===== src/rtl/can_bit_destuffing.sv =====
// CAN receive-side bit destuffer: removes the stuff bit after every STUFF_LEN equal bits,
// flags stuff errors and assembles DATA_W destuffed bits MSB-first into word_out.
module can_bit_destuffing #(
    parameter int DATA_W    = 64,
    parameter int STUFF_LEN = 5
) (
    input  logic                        clk,
    input  logic                        rst,
    input  logic                        start,
    input  logic                        bit_en,
    input  logic                        rx_bit,
    input  logic                        stuff_off,
    output logic                        bit_out,
    output logic                        bit_out_valid,
    output logic [DATA_W-1:0]           word_out,
    output logic                        word_valid,
    output logic [$clog2(DATA_W+1)-1:0] bit_count,
    output logic                        stuff_err,
    output logic                        busy
);
    localparam int CNT_W = $clog2(DATA_W + 1);
    localparam int RUN_W = $clog2(STUFF_LEN + 1);

    localparam logic [1:0] S_IDLE  = 2'd0;
    localparam logic [1:0] S_RUN   = 2'd1;
    localparam logic [1:0] S_DONE  = 2'd2;
    localparam logic [1:0] S_ERROR = 2'd3;

    logic [1:0]        state_q, state_d;
    logic [RUN_W-1:0]  run_len_q, run_len_d;
    logic              last_bit_q, last_bit_d;
    logic              bit_out_q, bit_out_d;
    logic              bit_out_valid_q, bit_out_valid_d;
    logic [DATA_W-1:0] word_q, word_d;
    logic              word_valid_q, word_valid_d;
    logic [CNT_W-1:0]  count_q, count_d;
    logic              stuff_err_q, stuff_err_d;
    logic              accept;

    always_comb begin
        state_d         = state_q;
        run_len_d       = run_len_q;
        last_bit_d      = last_bit_q;
        bit_out_d       = bit_out_q;
        bit_out_valid_d = 1'b0;
        word_d          = word_q;
        word_valid_d    = 1'b0;
        count_d         = count_q;
        stuff_err_d     = stuff_err_q;
        accept          = 1'b0;

        // start wins over a coincident bit_en, so that bit is dropped
        if (start) begin
            state_d     = S_RUN;
            run_len_d   = '0;
            word_d      = '0;
            count_d     = '0;
            stuff_err_d = 1'b0;
        end else if (state_q == S_RUN && bit_en) begin
            if (stuff_off) begin
                accept    = 1'b1;
                run_len_d = '0;
            end else if (run_len_q == '0) begin
                accept     = 1'b1;
                last_bit_d = rx_bit;
                run_len_d  = RUN_W'(1);
            end else if (run_len_q == RUN_W'(STUFF_LEN)) begin
                if (rx_bit != last_bit_q) begin
                    // stuff bit is discarded but opens the next run
                    last_bit_d = rx_bit;
                    run_len_d  = RUN_W'(1);
                end else begin
                    stuff_err_d = 1'b1;
                    state_d     = S_ERROR;
                end
            end else begin
                accept     = 1'b1;
                last_bit_d = rx_bit;
                run_len_d  = (rx_bit == last_bit_q) ? run_len_q + RUN_W'(1) : RUN_W'(1);
            end

            if (accept) begin
                word_d          = {word_q[DATA_W-2:0], rx_bit};
                count_d         = count_q + CNT_W'(1);
                bit_out_d       = rx_bit;
                bit_out_valid_d = 1'b1;
                if (count_q == CNT_W'(DATA_W - 1)) begin
                    word_valid_d = 1'b1;
                    state_d      = S_DONE;
                end
            end
        end
    end

    always_ff @(posedge clk) begin
        if (rst) begin
            state_q         <= S_IDLE;
            run_len_q       <= '0;
            last_bit_q      <= 1'b0;
            bit_out_q       <= 1'b0;
            bit_out_valid_q <= 1'b0;
            word_q          <= '0;
            word_valid_q    <= 1'b0;
            count_q         <= '0;
            stuff_err_q     <= 1'b0;
        end else begin
            state_q         <= state_d;
            run_len_q       <= run_len_d;
            last_bit_q      <= last_bit_d;
            bit_out_q       <= bit_out_d;
            bit_out_valid_q <= bit_out_valid_d;
            word_q          <= word_d;
            word_valid_q    <= word_valid_d;
            count_q         <= count_d;
            stuff_err_q     <= stuff_err_d;
        end
    end

    assign bit_out       = bit_out_q;
    assign bit_out_valid = bit_out_valid_q;
    assign word_out      = word_q;
    assign word_valid    = word_valid_q;
    assign bit_count     = count_q;
    assign stuff_err     = stuff_err_q;
    assign busy          = (state_q == S_RUN);

endmodule


===== config.mk =====
export PLATFORM = asap7
export DESIGN_NAME = can_bit_destuffing
export DESIGN_NICKNAME = d
export VERILOG_FILES = /design/src/rtl/can_bit_destuffing.sv
export SDC_FILE = /design/constraint.sdc
export NUM_CORES = 1
export LEC_CHECK = 0
export ABC_AREA = 1
export BUFFER_PORTS_ARGS = -buffer_cell BUFx2_ASAP7_75t_R
export CAP_MARGIN = 5
export CELL_PAD_IN_SITES_DETAIL_PLACEMENT = 0
export CELL_PAD_IN_SITES_GLOBAL_PLACEMENT = 1
export CORE_ASPECT_RATIO = 0.8
export CORE_MARGIN = 2.5
export CORE_UTILIZATION = 46
export CORNER = BC
export DETAILED_ROUTE_END_ITERATION = 7
export PLACE_DENSITY = 0.81
export SYNTH_ARGS = -nofsm -noshare
export SYNTH_HDL_FRONTEND = slang
export SYNTH_SLANG_ARGS = --single-unit

===== constraint.sdc =====
# times in ps, capacitances in fF
create_clock -name clk -period 225 [get_ports clk]
set_clock_uncertainty 10 [all_clocks]
set_input_delay 33.75 -clock clk [delete_from_list [all_inputs] [get_ports clk]]
set_output_delay 33.75 -clock clk [all_outputs]
set_load 5 [all_outputs]

### Yosys cells after proc, flatten, opt, wreduce, memory -nomap -nowiden

Index checks and enable logic that the tools add are counted.

| word-level totals | value |
|---|---|
| register bits after elaboration | 81 |
| input port bits | 6 |

| operators by class | value |
|---|---|
| add/sub/neg operators | 2 |
| eq/ne operators | 7 |
| muxes and demuxes | 23 |
| bitwise logic cells | 6 |
| reductions and logical operators | 11 |

Operators by type and width:

| cell | count |
|---|---|
| $mux 3 | 5 |
| $mux 1 | 12 |
| $mux 2 | 6 |
| $add 7x1->7 const B | 1 |
| $eq 7x6->1 const B | 1 |
| $not 1->1 | 6 |
| $reduce_and 5->1 | 1 |
| $ne 4x3->1 const B | 1 |
| $reduce_and 2->1 | 2 |
| $reduce_and 4->1 | 1 |
| $reduce_or 4->1 | 1 |
| $add 3x1->3 const B | 1 |
| $eq 3x3->1 const B | 1 |
| $logic_not 3->1 | 1 |
| $ne 3x2->1 const B | 1 |
| $reduce_and 3->1 | 1 |
| $reduce_or 3->1 | 1 |
| $eq 2x1->1 const B | 1 |
| $reduce_bool 2->1 | 1 |
| $reduce_or 2->1 | 1 |
| $eq 1x1->1 | 1 |
| $logic_and 1x1->1 | 1 |
| $ne 1x1->1 | 1 |

### Depth between registers and ports, before layout

Gate-level depths: netlist (run 1).

| depth | value |
|---|---|
| word-level depth | 9 |
| mapped depth | 7 |
| depth with buffers taken out | 7 |

### Least setup slack after synthesis (run 1)

No wires, ideal clock.

| timing path | value |
|---|---|
| kind | flip-flop to flip-flop |
| start | register run_len_q[0] |
| end | register word_q[23] (netlist: word_out[23]) |
| data arrival time | 157.2 ps |
| data required time | 201.8 ps |
| setup slack | 44.6 ps |
| stages on the path, launching flop included | 8 |
| buffers on the path | 2 |
| path through | DFFHQNx1 > NOR2x2 > NAND3x2 > NAND2x2 > BUFx12f > BUFx12f > NOR2x2 > AOI211x1 |

| between the ends | value |
|---|---|
| word-level cells in the longest chain between the ends | 7 |
| elaborated cells between the ends (all ways) | 8 |

RTL lines:

| element | RTL line | text |
|---|---|---|
| from (decl) | 30 | `logic [RUN_W-1:0] run_len_q, run_len_d;` |
| from (signal assigned) | 108 | `run_len_q <= run_len_d;` |
| $eq 3x3->1 | 67 | `end else if (run_len_q == RUN_W'(STUFF_LEN)) begin` |
| $mux 1 | 67 |  |
| $mux 1 * | 63 | `end else if (run_len_q == '0) begin` |
| $mux 1 * | 60 | `if (stuff_off) begin` |
| $mux 1 * | 59 | `end else if (state_q == S_RUN && bit_en) begin` |
| $mux 1 * | 53 | `if (start) begin` |
| $reduce_and 2->1 (no source line) * | - |  |
| to (signal assigned) | 112 | `word_q <= word_d;` |
| to (decl) | 34 | `logic [DATA_W-1:0] word_q, word_d;` |

Mark *: on every way between the ends. The rest lies on a longest branch, timed or not. The select of a mux whose other input is x is not followed.
A chain may end at the register's enable or synchronous reset.

### Final worst setup path (run 1)

| timing path | value |
|---|---|
| start | register state_q[0] |
| end | register word_q[47] (netlist: word_out[47]) |

| between the ends | value |
|---|---|
| word-level cells in the longest chain between the ends | 3 |

RTL lines:

| element | RTL line | text |
|---|---|---|
| from (decl) | 29 | `logic [1:0] state_q, state_d;` |
| from (signal assigned) | 107 | `state_q <= state_d;` |
| $eq 2x1->1 | 59 |  |
| $logic_and 1x1->1 | 59 |  |
| $reduce_and 2->1 (no source line) | - |  |

Every way passes these cells.

==> results of run 1 <==
-- cells in the mapped netlist, drive strengths merged, types with 2 or more instances --
library cell / number / share of area, %
INV: 87 / 6.4
NAND2: 25 / 3.7
NOR3: 2 / 0.53
AND4: 2 / 0.34
AOI21: 17 / 3.3
AOI211: 65 / 19
DFFHQN: 81 / 39
OAI21: 5 / 0.97
BUF: 24 / 6.0
NOR2: 84 / 17
XOR2: 7 / 1.9
-- state kept, by name, indices dropped and copies added, names as in the netlist --
signal,count
bit_out_valid,1
run_len_q,3
bit_out,1
last_bit_q,1
word_out,64
bit_count,7
stuff_err,1
word_valid,1
state_q,2
-- worst min-delay path, cell delays in order --
cell      delay [ps]
BUFx2             10
BUFx2             16
NOR2x1             9
AOI211x1           7
-- through the flow --
stage / instance area (um2) / std cells / hold WS (ps)
5_1_grt: 69.1 / 572 / 3.42
3_3_place_gp: 66.4 / 551 / 26.5
3_5_place_dp: 66.4 / 551 / 26.7
6_report: 69.1 / 572 / 6.33
2_1_floorplan: 60.1 / 404 / 18.5
4_1_cts: 69.1 / 571 / 0.526
-- cells in the final DEF (no fill, tap or decap) --
cell type  instances
AND2x2             1
AND3x2             1
AND4x1             2
AOI211x1          65
AOI21x1           17
BUFx12             1
BUFx2             87
BUFx24             2
BUFx3              8
BUFx4              9
BUFx4f             1
BUFx6f             8
DFFHQNx1          81
INVx1             85
INVx2              2
INVx3              2
NAND2x1           24
NAND2x2            1
NAND3x2            1
NOR2x1            31
NOR2x2            53
NOR3x1             2
OA21x2             1
OAI21x1            5
XNOR2x2            1
XOR2x2             7
-- power by group through the flow --
stage	clock [mW]	combinational [mW]	sequential, mW
2_1_floorplan	0	0.139	0.587
3_3_place_gp	0	0.155	0.588
3_5_place_dp	0	0.156	0.588
4_1_cts	0.461	0.159	0.568
5_1_grt	0.478	0.165	0.568
6_report	0.452	0.156	0.568
-- kinds of logic (layout without fill, tap and decap cells) --
logic type	count (synthesis)	count (layout)	share of synthesized area (%)
simple gates	116	116	22.8
buf+inv	111	205	12.4
compound gates	88	88	23.4
flops	81	81	39.3
xor+xnor	8	8	2.14
-- worst min path at each step --
stage	startpoint	cells past startpoint	slack (ps)	end
floorplan	rst	1	18	state_q[0]
global placement	stuff_err	1	27	stuff_err
detailed placement	stuff_err	1	27	stuff_err
CTS	stuff_off	4	0.5	run_len_q[0]
global route	rx_bit	4	3	word_out[0]
finish	rx_bit	4	6	word_out[0]
-- layout make-up --
class | count | area, um2 | area share, %
clock buffers | 13 | 2.14 | 3.10
flip-flops and latches | 81 | 23.6 | 34.2
clock inverters | 2 | 0.146 | 0.211
multi-input cells | 212 | 29.0 | 42.0
well taps | 74 | 2.16 | 3.12
repair buffers | 103 | 8.21 | 11.9
inverters | 87 | 3.83 | 5.55
-- layer usage --
layer,vias to the layer above,global-route usage (%)
M4,58,3.12
M3,138,8.45
M7,-,0
M6,0,0
M1,1443,-
M2,1756,10.3
M5,0,2.14
-- repair_timing --
item	CTS	global route
setup buffers	0	0
endpoints found under the hold margin	5	1
hold buffers	5	1
==> results.toml, run 1 <==
[global_routing]
grt_use_total_pct = 4.86
grt_max_degree = 29
grt_pass1_vias = 3303
overflow = 0
grt_pass1_wl_um = 1680

[cells_and_area]
area_growth_pct = 15.1
n_antenna_cell = 0
postLayoutCoreUtil_pct = 54.5
n_fill_cell = 654
drive_gt1_share_pct = 37.3
layout.nets = 500

[sta]
relSlewSlack_pct = 80.1
setup_ws_ps = 28.1
rsz0062_at_grt = "false"
final_max_slew_viol_count = 0
tightest_slew_ps = 63.8
finalHoldViolCount = 0
post-route-min-period_ps = 197
tns_ps = 0
finalSetupViolations = 0
timing.final.crit_share_pct = 87.5
fmax_mhz = 5080

[drt]
first_pass_iters = 3
drc = 0
wl_m3_um = 439
drt-m2-wl_um = 419
wl_um = 1020
dr.max_layer_used = "M5"
routedWlPerCell_um = 1.79
m4_length_um = 108
avgViaCountPerCell = 5.94
vias = 3395
detail-route-antenna-nets = 0
drt_iter0_markers = 95

[die]
die_h_um = 15.2
die-area_um2 = 271
die_w_um = 17.8
core_um2 = 127
io_pins = 82
initial_core_util_pct = 47.4
rows = 37

[critical_path]
timing.critical_path.to = "word_out[47]"
crit_path_start_kind = "flip-flop"
crit_required_ps = 250
rr_endpoint = "word_out[47]"
cp_top_family = "buffers and inverters"
r2r_start = "state_q[0]"
crit_arrival_ps = 222
cp.depth = 7
reg2reg_depth = 7
max_stage_delay_ps = 42
end_kind = "flip-flop"
slowest_stage = "DFFHQNx1"
path_cells = "INVx1 -> AND3x2 -> NAND2x2 -> BUFx6f -> BUFx3 -> NOR2x2 -> AOI211x1"
path_buf_inv = 3
path_class = "reg -> reg"
regToRegSetupSlack_ps = 28
worstPathMaxFanout = 13
startpoint = "state_q[0]"

[job]
drv_cap = 0

[hold_path]
min_path_type = "in -> reg"

[logic_synthesis]
ys_ff_latch = 81
yosysSeqAreaShare_pct = 39.3
synthesis.area_um2 = 60.1
synth_ff_type = "DFFHQNx1"
syn-num-nets = 410
avgSynthCellArea_um2 = 0.149
yosysWarnings = 1
async_reset_ff_share_pct = 0
yosysUniqueCellTypes = 23
synth_cells = 404

[power_and_ir_drop]
power.total_mw = 1.18
p_int_mw = 0.866
p_sw_share_pct = 26.3
p_leak_nw = 37.7
p_sw_mw = 0.310
ir_drop_uv = 5710
powerDensity_mw_per_mm2 = 17000
comb_power_share_pct = 13.3
clockPowerShare_pct = 38.4
seqPwrFrac_pct = 48.3

[clocking]
tritoncts = "done"
cts_max_level = 3
root_buffer = "BUFx4"
path_clk_slew_ps = 18
cts.sinks = 81
clock_latency_ps = 48
cts_max_path_buffers = 2
cts_buffers = 9
post_cts_resized = 0

[place]
port_buffers = 81
dp_worst_setup_slack_ps = 29.1
place.gp.congestion = 0.524
dp_hpwl_um = 820

[status]
status = "finished clean"
Note: power is estimated with default switching activity, not from simulation.
==> inputs of run 2 (changes only) <==
--- a/config.mk
+++ b/config.mk
@@ -16,6 +16,7 @@
 export CORNER = BC
 export DETAILED_ROUTE_END_ITERATION = 7
 export PLACE_DENSITY = 0.81
+export SLEW_MARGIN = 20
 export SYNTH_ARGS = -nofsm -noshare
 export SYNTH_HDL_FRONTEND = slang
 export SYNTH_SLANG_ARGS = --single-unit
==> constraint.sdc (replaced) <==
# times in ps, capacitances in fF
create_clock -name clk -period 225 [get_ports clk]
set_clock_uncertainty 10 [all_clocks]
set_input_delay 45 -clock clk [delete_from_list [all_inputs] [get_ports clk]]
set_output_delay 45 -clock clk [all_outputs]
set_load 5 [all_outputs]
==> results.toml, run 2 (synthesis gave the netlist of run 1 again) <==
[clocking]
cts_buffers = 9
cts_max_path_buffers = 2
path_clk_slew_ps = 19
postCtsSetupRepairBufs = 0
post_cts_resized = 0
cts.sinks = 81
tritoncts = "done"
clock_latency_ps = 48
cts_max_level = 3
root_buffer = "BUFx4"

[critical_path]
cp_top_family = "simple AND/OR/NAND/NOR gates"
crit_path_start_kind = "flip-flop"
startpoint = "run_len_q[0]"
max_stage_delay_ps = 46
worstPathMaxFanout = 44
reg2reg_depth = 6
path_class = "reg -> reg"
path_buf_inv = 1
timing.critical_path.to = "word_out[8]"
crit_arrival_ps = 234
end_kind = "flip-flop"
cp.depth = 6
path_cells = "NOR2x2 -> NAND3x2 -> NAND2x2 -> BUFx24 -> NOR2x1 -> AOI211x1"
crit_required_ps = 250
slowest_stage = "DFFHQNx1"
regToRegSetupSlack_ps = 16
r2r_start = "run_len_q[0]"
rr_endpoint = "word_out[8]"

[drt]
m4_length_um = 97
routedWlPerCell_um = 1.83
drt-m2-wl_um = 441
drt_iter0_markers = 70
wl_um = 1030
avgViaCountPerCell = 5.97
detail-route-antenna-nets = 0
drc = 0
vias = 3361
first_pass_iters = 4
wl_m3_um = 438

[power_and_ir_drop]
ir_drop_uv = 5380
powerDensity_mw_per_mm2 = 17400
p_leak_nw = 39.5

[die]
core_um2 = 127
io_pins = 82
die-area_um2 = 271
initial_core_util_pct = 47.4
rows = 37
die_w_um = 17.8
die_h_um = 15.2

[sta]
fmax_mhz = 4790
rsz0062_at_grt = "false"
relSlewSlack_pct = 72.4
tightest_slew_ps = 88.4
tns_ps = 0
post-route-min-period_ps = 209
timing.final.crit_share_pct = 92.9
final_max_slew_viol_count = 0
finalHoldViolCount = 0
finalSetupViolations = 0
holdWs_ps = 4.97

[place]
place.gp.congestion = 0.500
port_buffers = 81
post-place-cells = 546
dp_hpwl_um = 808

[cells_and_area]
n_antenna_cell = 0
stdcell_count = 563
area_growth_pct = 16.1
final_cell_mix = "85 x INVx1, 83 x BUFx2, 81 x DFFHQNx1"
layout.nets = 490
drive_gt1_share_pct = 36.2
largest_reg_flops = 64
final_common_cell = "INVx1"

[job]
drv_cap = 0

[status]
status = "finished clean"

[global_routing]
overflow = 0
grt_max_degree = 45
grt_pass1_wl_um = 1700
grt_use_total_pct = 4.87
grt_pass1_vias = 3289

[hold_path]
min_path_type = "in -> reg"
run 2: cell count changes in the layout (fill, tap and decap cells not counted):
cell and delta:
BUFx3 -5, BUFx12 +1, BUFx6f -4, INVx3 -1
BUFx24 +4, BUFx2 -4
run 2: where the power goes:
group	leakage [nW]	internal (mW)	switching, mW	total [mW]
combinational	23.9	0.0547	0.107	0.162
clock	2.23	0.291	0.195	0.486
sequential	13.3	0.558	0.00911	0.567
run 2: tightest hold or removal path: stages:
cell,delay (ps)
BUFx2,11
INVx1,10
AOI21x1,9
run 2: final cells by class:
cell class | count | area (um2)
Clock inverter | 1 | 0.0729
Tap cell | 74 | 2.16
Sequential cell | 81 | 23.6
Multi-Input combinational cell | 212 | 29.0
Clock buffer | 15 | 2.45
Timing Repair Buffer | 93 | 8.57
Fill cell | 650 | 57.1
Inverter | 87 | 3.83
run 2: routing by layer:
layer	share of wire [%]	global-route usage, %	up-vias
M7	0	0	-
M6	0	0	0
M5	5.3	1.67	0
M4	9.4	3.28	48
M3	42	8.46	117
M2	43	10.6	1772
M1	-	-	1424
run 2: per-stage QoR:
step / area (um2) / utilization (%) / setup WS [ps] / total power [mW]
finish: 69.7 / 55.0 / 16.1 / 1.22
global route: 69.7 / 55.0 / 5.15 / 1.25
CTS: 69.7 / 55.0 / 23.4 / 1.23
detailed placement: 67.1 / 52.9 / 20.7 / 0.751
global placement: 67.1 / 52.9 / 21.7 / 0.750
floorplan: 60.1 / - / 44.6 / 0.726
run 2: timing repair:
item / in CTS / in global routing
endpoints found under the hold margin: 2 / 0
setup endpoints to repair: 0 / 0
hold buffers: 1 / 0
run 2: how the worst min path moves through the flow:
stage                    from           to  slack [ps]  cells after the start
floorplan           stuff_err    stuff_err          25                      1
CTS                     start   state_q[0]           3                      3
global route           rx_bit  word_out[0]           3                      3
finish                  start   state_q[0]           5                      3
global placement    stuff_err    stuff_err          27                      1
detailed placement  stuff_err    stuff_err          27                      1
==> inputs of run 3 (changes only) <==
--- a/config.mk
+++ b/config.mk
@@ -12,10 +12,11 @@
 export CELL_PAD_IN_SITES_GLOBAL_PLACEMENT = 1
 export CORE_ASPECT_RATIO = 0.8
 export CORE_MARGIN = 2.5
-export CORE_UTILIZATION = 46
+export CORE_UTILIZATION = 41
 export CORNER = BC
 export DETAILED_ROUTE_END_ITERATION = 7
-export PLACE_DENSITY = 0.81
+export PLACE_DENSITY = 0.77
+export RECOVER_POWER = 25
 export SLEW_MARGIN = 20
 export SYNTH_ARGS = -nofsm -noshare
 export SYNTH_HDL_FRONTEND = slang
==> constraint.sdc (replaced) <==
# times in ps, capacitances in fF
create_clock -name clk -period 180 [get_ports clk]
set_clock_uncertainty 10 [all_clocks]
set_input_delay 36 -clock clk [delete_from_list [all_inputs] [get_ports clk]]
set_output_delay 36 -clock clk [all_outputs]
set_load 5 [all_outputs]
==> results.toml, run 3 (synthesis gave the netlist of run 1 again) <==
[power_and_ir_drop]
ir_drop_uv = 5660
p_leak_nw = 52.0
powerDensity_mw_per_mm2 = 18400

[cells_and_area]
drive_gt1_share_pct = 48.4
seqCellArea_um2 = 23.6
n_antenna_cell = 0
multi_input_area_um2 = 29.1
final_common_cell = "DFFHQNx1"
layout.nets = 573
n_fill_cell = 691
area_growth_pct = 30.2
final_cell_mix = "80 x DFFHQNx1, 79 x BUFx2, 77 x BUFx3"
final_area_um2 = 78.2
largest_reg_flops = 64

[clocking]
cts_buffers = 9
clock_latency_ps = 48
cts.sinks = 81
root_buffer = "BUFx4"
tritoncts = "done"
cts_max_level = 3
path_clk_slew_ps = 18
cts_max_path_buffers = 2

[place]
postPlaceCellArea_um2 = 68.5
port_buffers = 81
place.gp.congestion = 0.497
dp_hpwl_um = 854

[critical_path]
path_buf_inv = 2
end_kind = "flip-flop"
slowest_stage = "DFFHQNx2"
rr_endpoint = "word_out[46]"
max_stage_delay_ps = 49
path_class = "reg -> reg"
cp_top_family = "flip-flops"
timing.critical_path.to = "word_out[46]"
crit_arrival_ps = 207
crit_required_ps = 205
worstPathMaxFanout = 12
reg2reg_depth = 7
cp.depth = 7
startpoint = "run_len_q[0]"
crit_path_start_kind = "flip-flop"
regToRegSetupSlack_ps = -2
r2r_start = "run_len_q[0]"
path_cells = "NOR2x2 -> NAND3x2 -> NAND2x2 -> BUFx12f -> BUFx12f -> NOR2x2 -> AOI211x1"

[drt]
drc = 0
routedWlPerCell_um = 1.78
wl_um = 1160
detail-route-antenna-nets = 0
avgViaCountPerCell = 5.75
first_pass_iters = 2
drt_iter0_markers = 45
vias = 3737

[sta]
post-route-min-period_ps = 182
finalHoldViolCount = 0
rsz0062_at_grt = "true"
finalSetupViolations = 16
setup_ws_ps = -2.39
final_max_slew_viol_count = 0
fmax_mhz = 5480
timing.final.crit_share_pct = 101
tns_ps = -11.3
relSlewSlack_pct = 85.4
tightest_slew_ps = 46.6

[status]
violations = "setup timing"
status = "finished, violations left"

[die]
die_w_um = 18.5
core_um2 = 142
die-area_um2 = 293
initial_core_util_pct = 42.4
die_h_um = 15.8
io_pins = 82
rows = 39

[global_routing]
grt_max_degree = 21
grt_pass1_vias = 3528
grt_pass1_wl_um = 1750
overflow = 0
grt_use_total_pct = 4.62

[hold_path]
min_path_type = "in -> reg"

[job]
drv_cap = 0
[run 3: cell count changes in the layout (fill, tap and decap cells not counted), sizes merged]
cell,delta
BUF,+82
CKINVDC,+1
[run 3: cell type report]
class	count	area share (%)
Clock buffer	14	2.16
Inverter	87	5.22
Multi-Input combinational cell	212	37.2
Sequential cell	81	30.2
Clock inverter	2	0.504
Tap cell	78	2.91
Timing Repair Buffer	176	21.7
[run 3: tightest hold or removal path: cells and delay by family]
| kind | cells | cell delay, ps |
|---|---|---|
| buf+inv | 1 | 11 |
| simple gates | 2 | 27 |
[run 3: where the power goes]
part	total (mW)	switching [mW]	leakage (nW)	internal, mW
clock	0.481	0.245	1.50	0.236
combinational	0.247	0.146	37.1	0.101
sequential	0.709	0.0111	13.4	0.698
total	1.44	0.402	52.0	1.03
[run 3: per-layer routing]
metal / share of wire (%) / GRT usage (%) / up-vias / wire, um
M5: 4.0 / 1.54 / 0 / 46
M6: 0 / 0 / 0 / 0
M7: 0 / 0 / - / 0
M4: 8.3 / 2.68 / 54 / 96
M1: - / - / 1590 / -
M2: 41 / 9.74 / 1963 / 474
M3: 47 / 8.69 / 130 / 542
[run 3: how the worst min path moves through the flow]
stage | from | end | slack, ps | cells after the start
3_5_place_dp | stuff_err | stuff_err | 27 | 1
6_report | start | word_valid | 5 | 3
4_1_cts | start | word_valid | 3 | 3
3_3_place_gp | stuff_err | stuff_err | 27 | 1
2_1_floorplan | rst | state_q[0] | 21 | 1
5_1_grt | start | word_valid | 2 | 3
[run 3: repair_timing]
item / CTS / global route
pin swaps: 0 / 10
resized for setup: 9 / 34
endpoints found under the hold margin: 4 / 0
setup buffers: 5 / 49
setup endpoints to repair: 13 / 113
hold buffers: 4 / 0
gates cloned: 0 / 5
[run 3: stage by stage]
stage,utilization (%),setup slack [ps],cells,power [mW],hold WS (ps)
3_3_place_gp,48.3,1.17,571,0.941,26.6
6_report,55.2,-2.39,650,1.44,5.35
2_1_floorplan,-,2.53,404,0.908,20.7
3_5_place_dp,48.3,-0.744,571,0.942,26.6
5_1_grt,55.2,-9.65,650,1.48,2.26
4_1_cts,50.6,-1.17,596,1.41,2.69
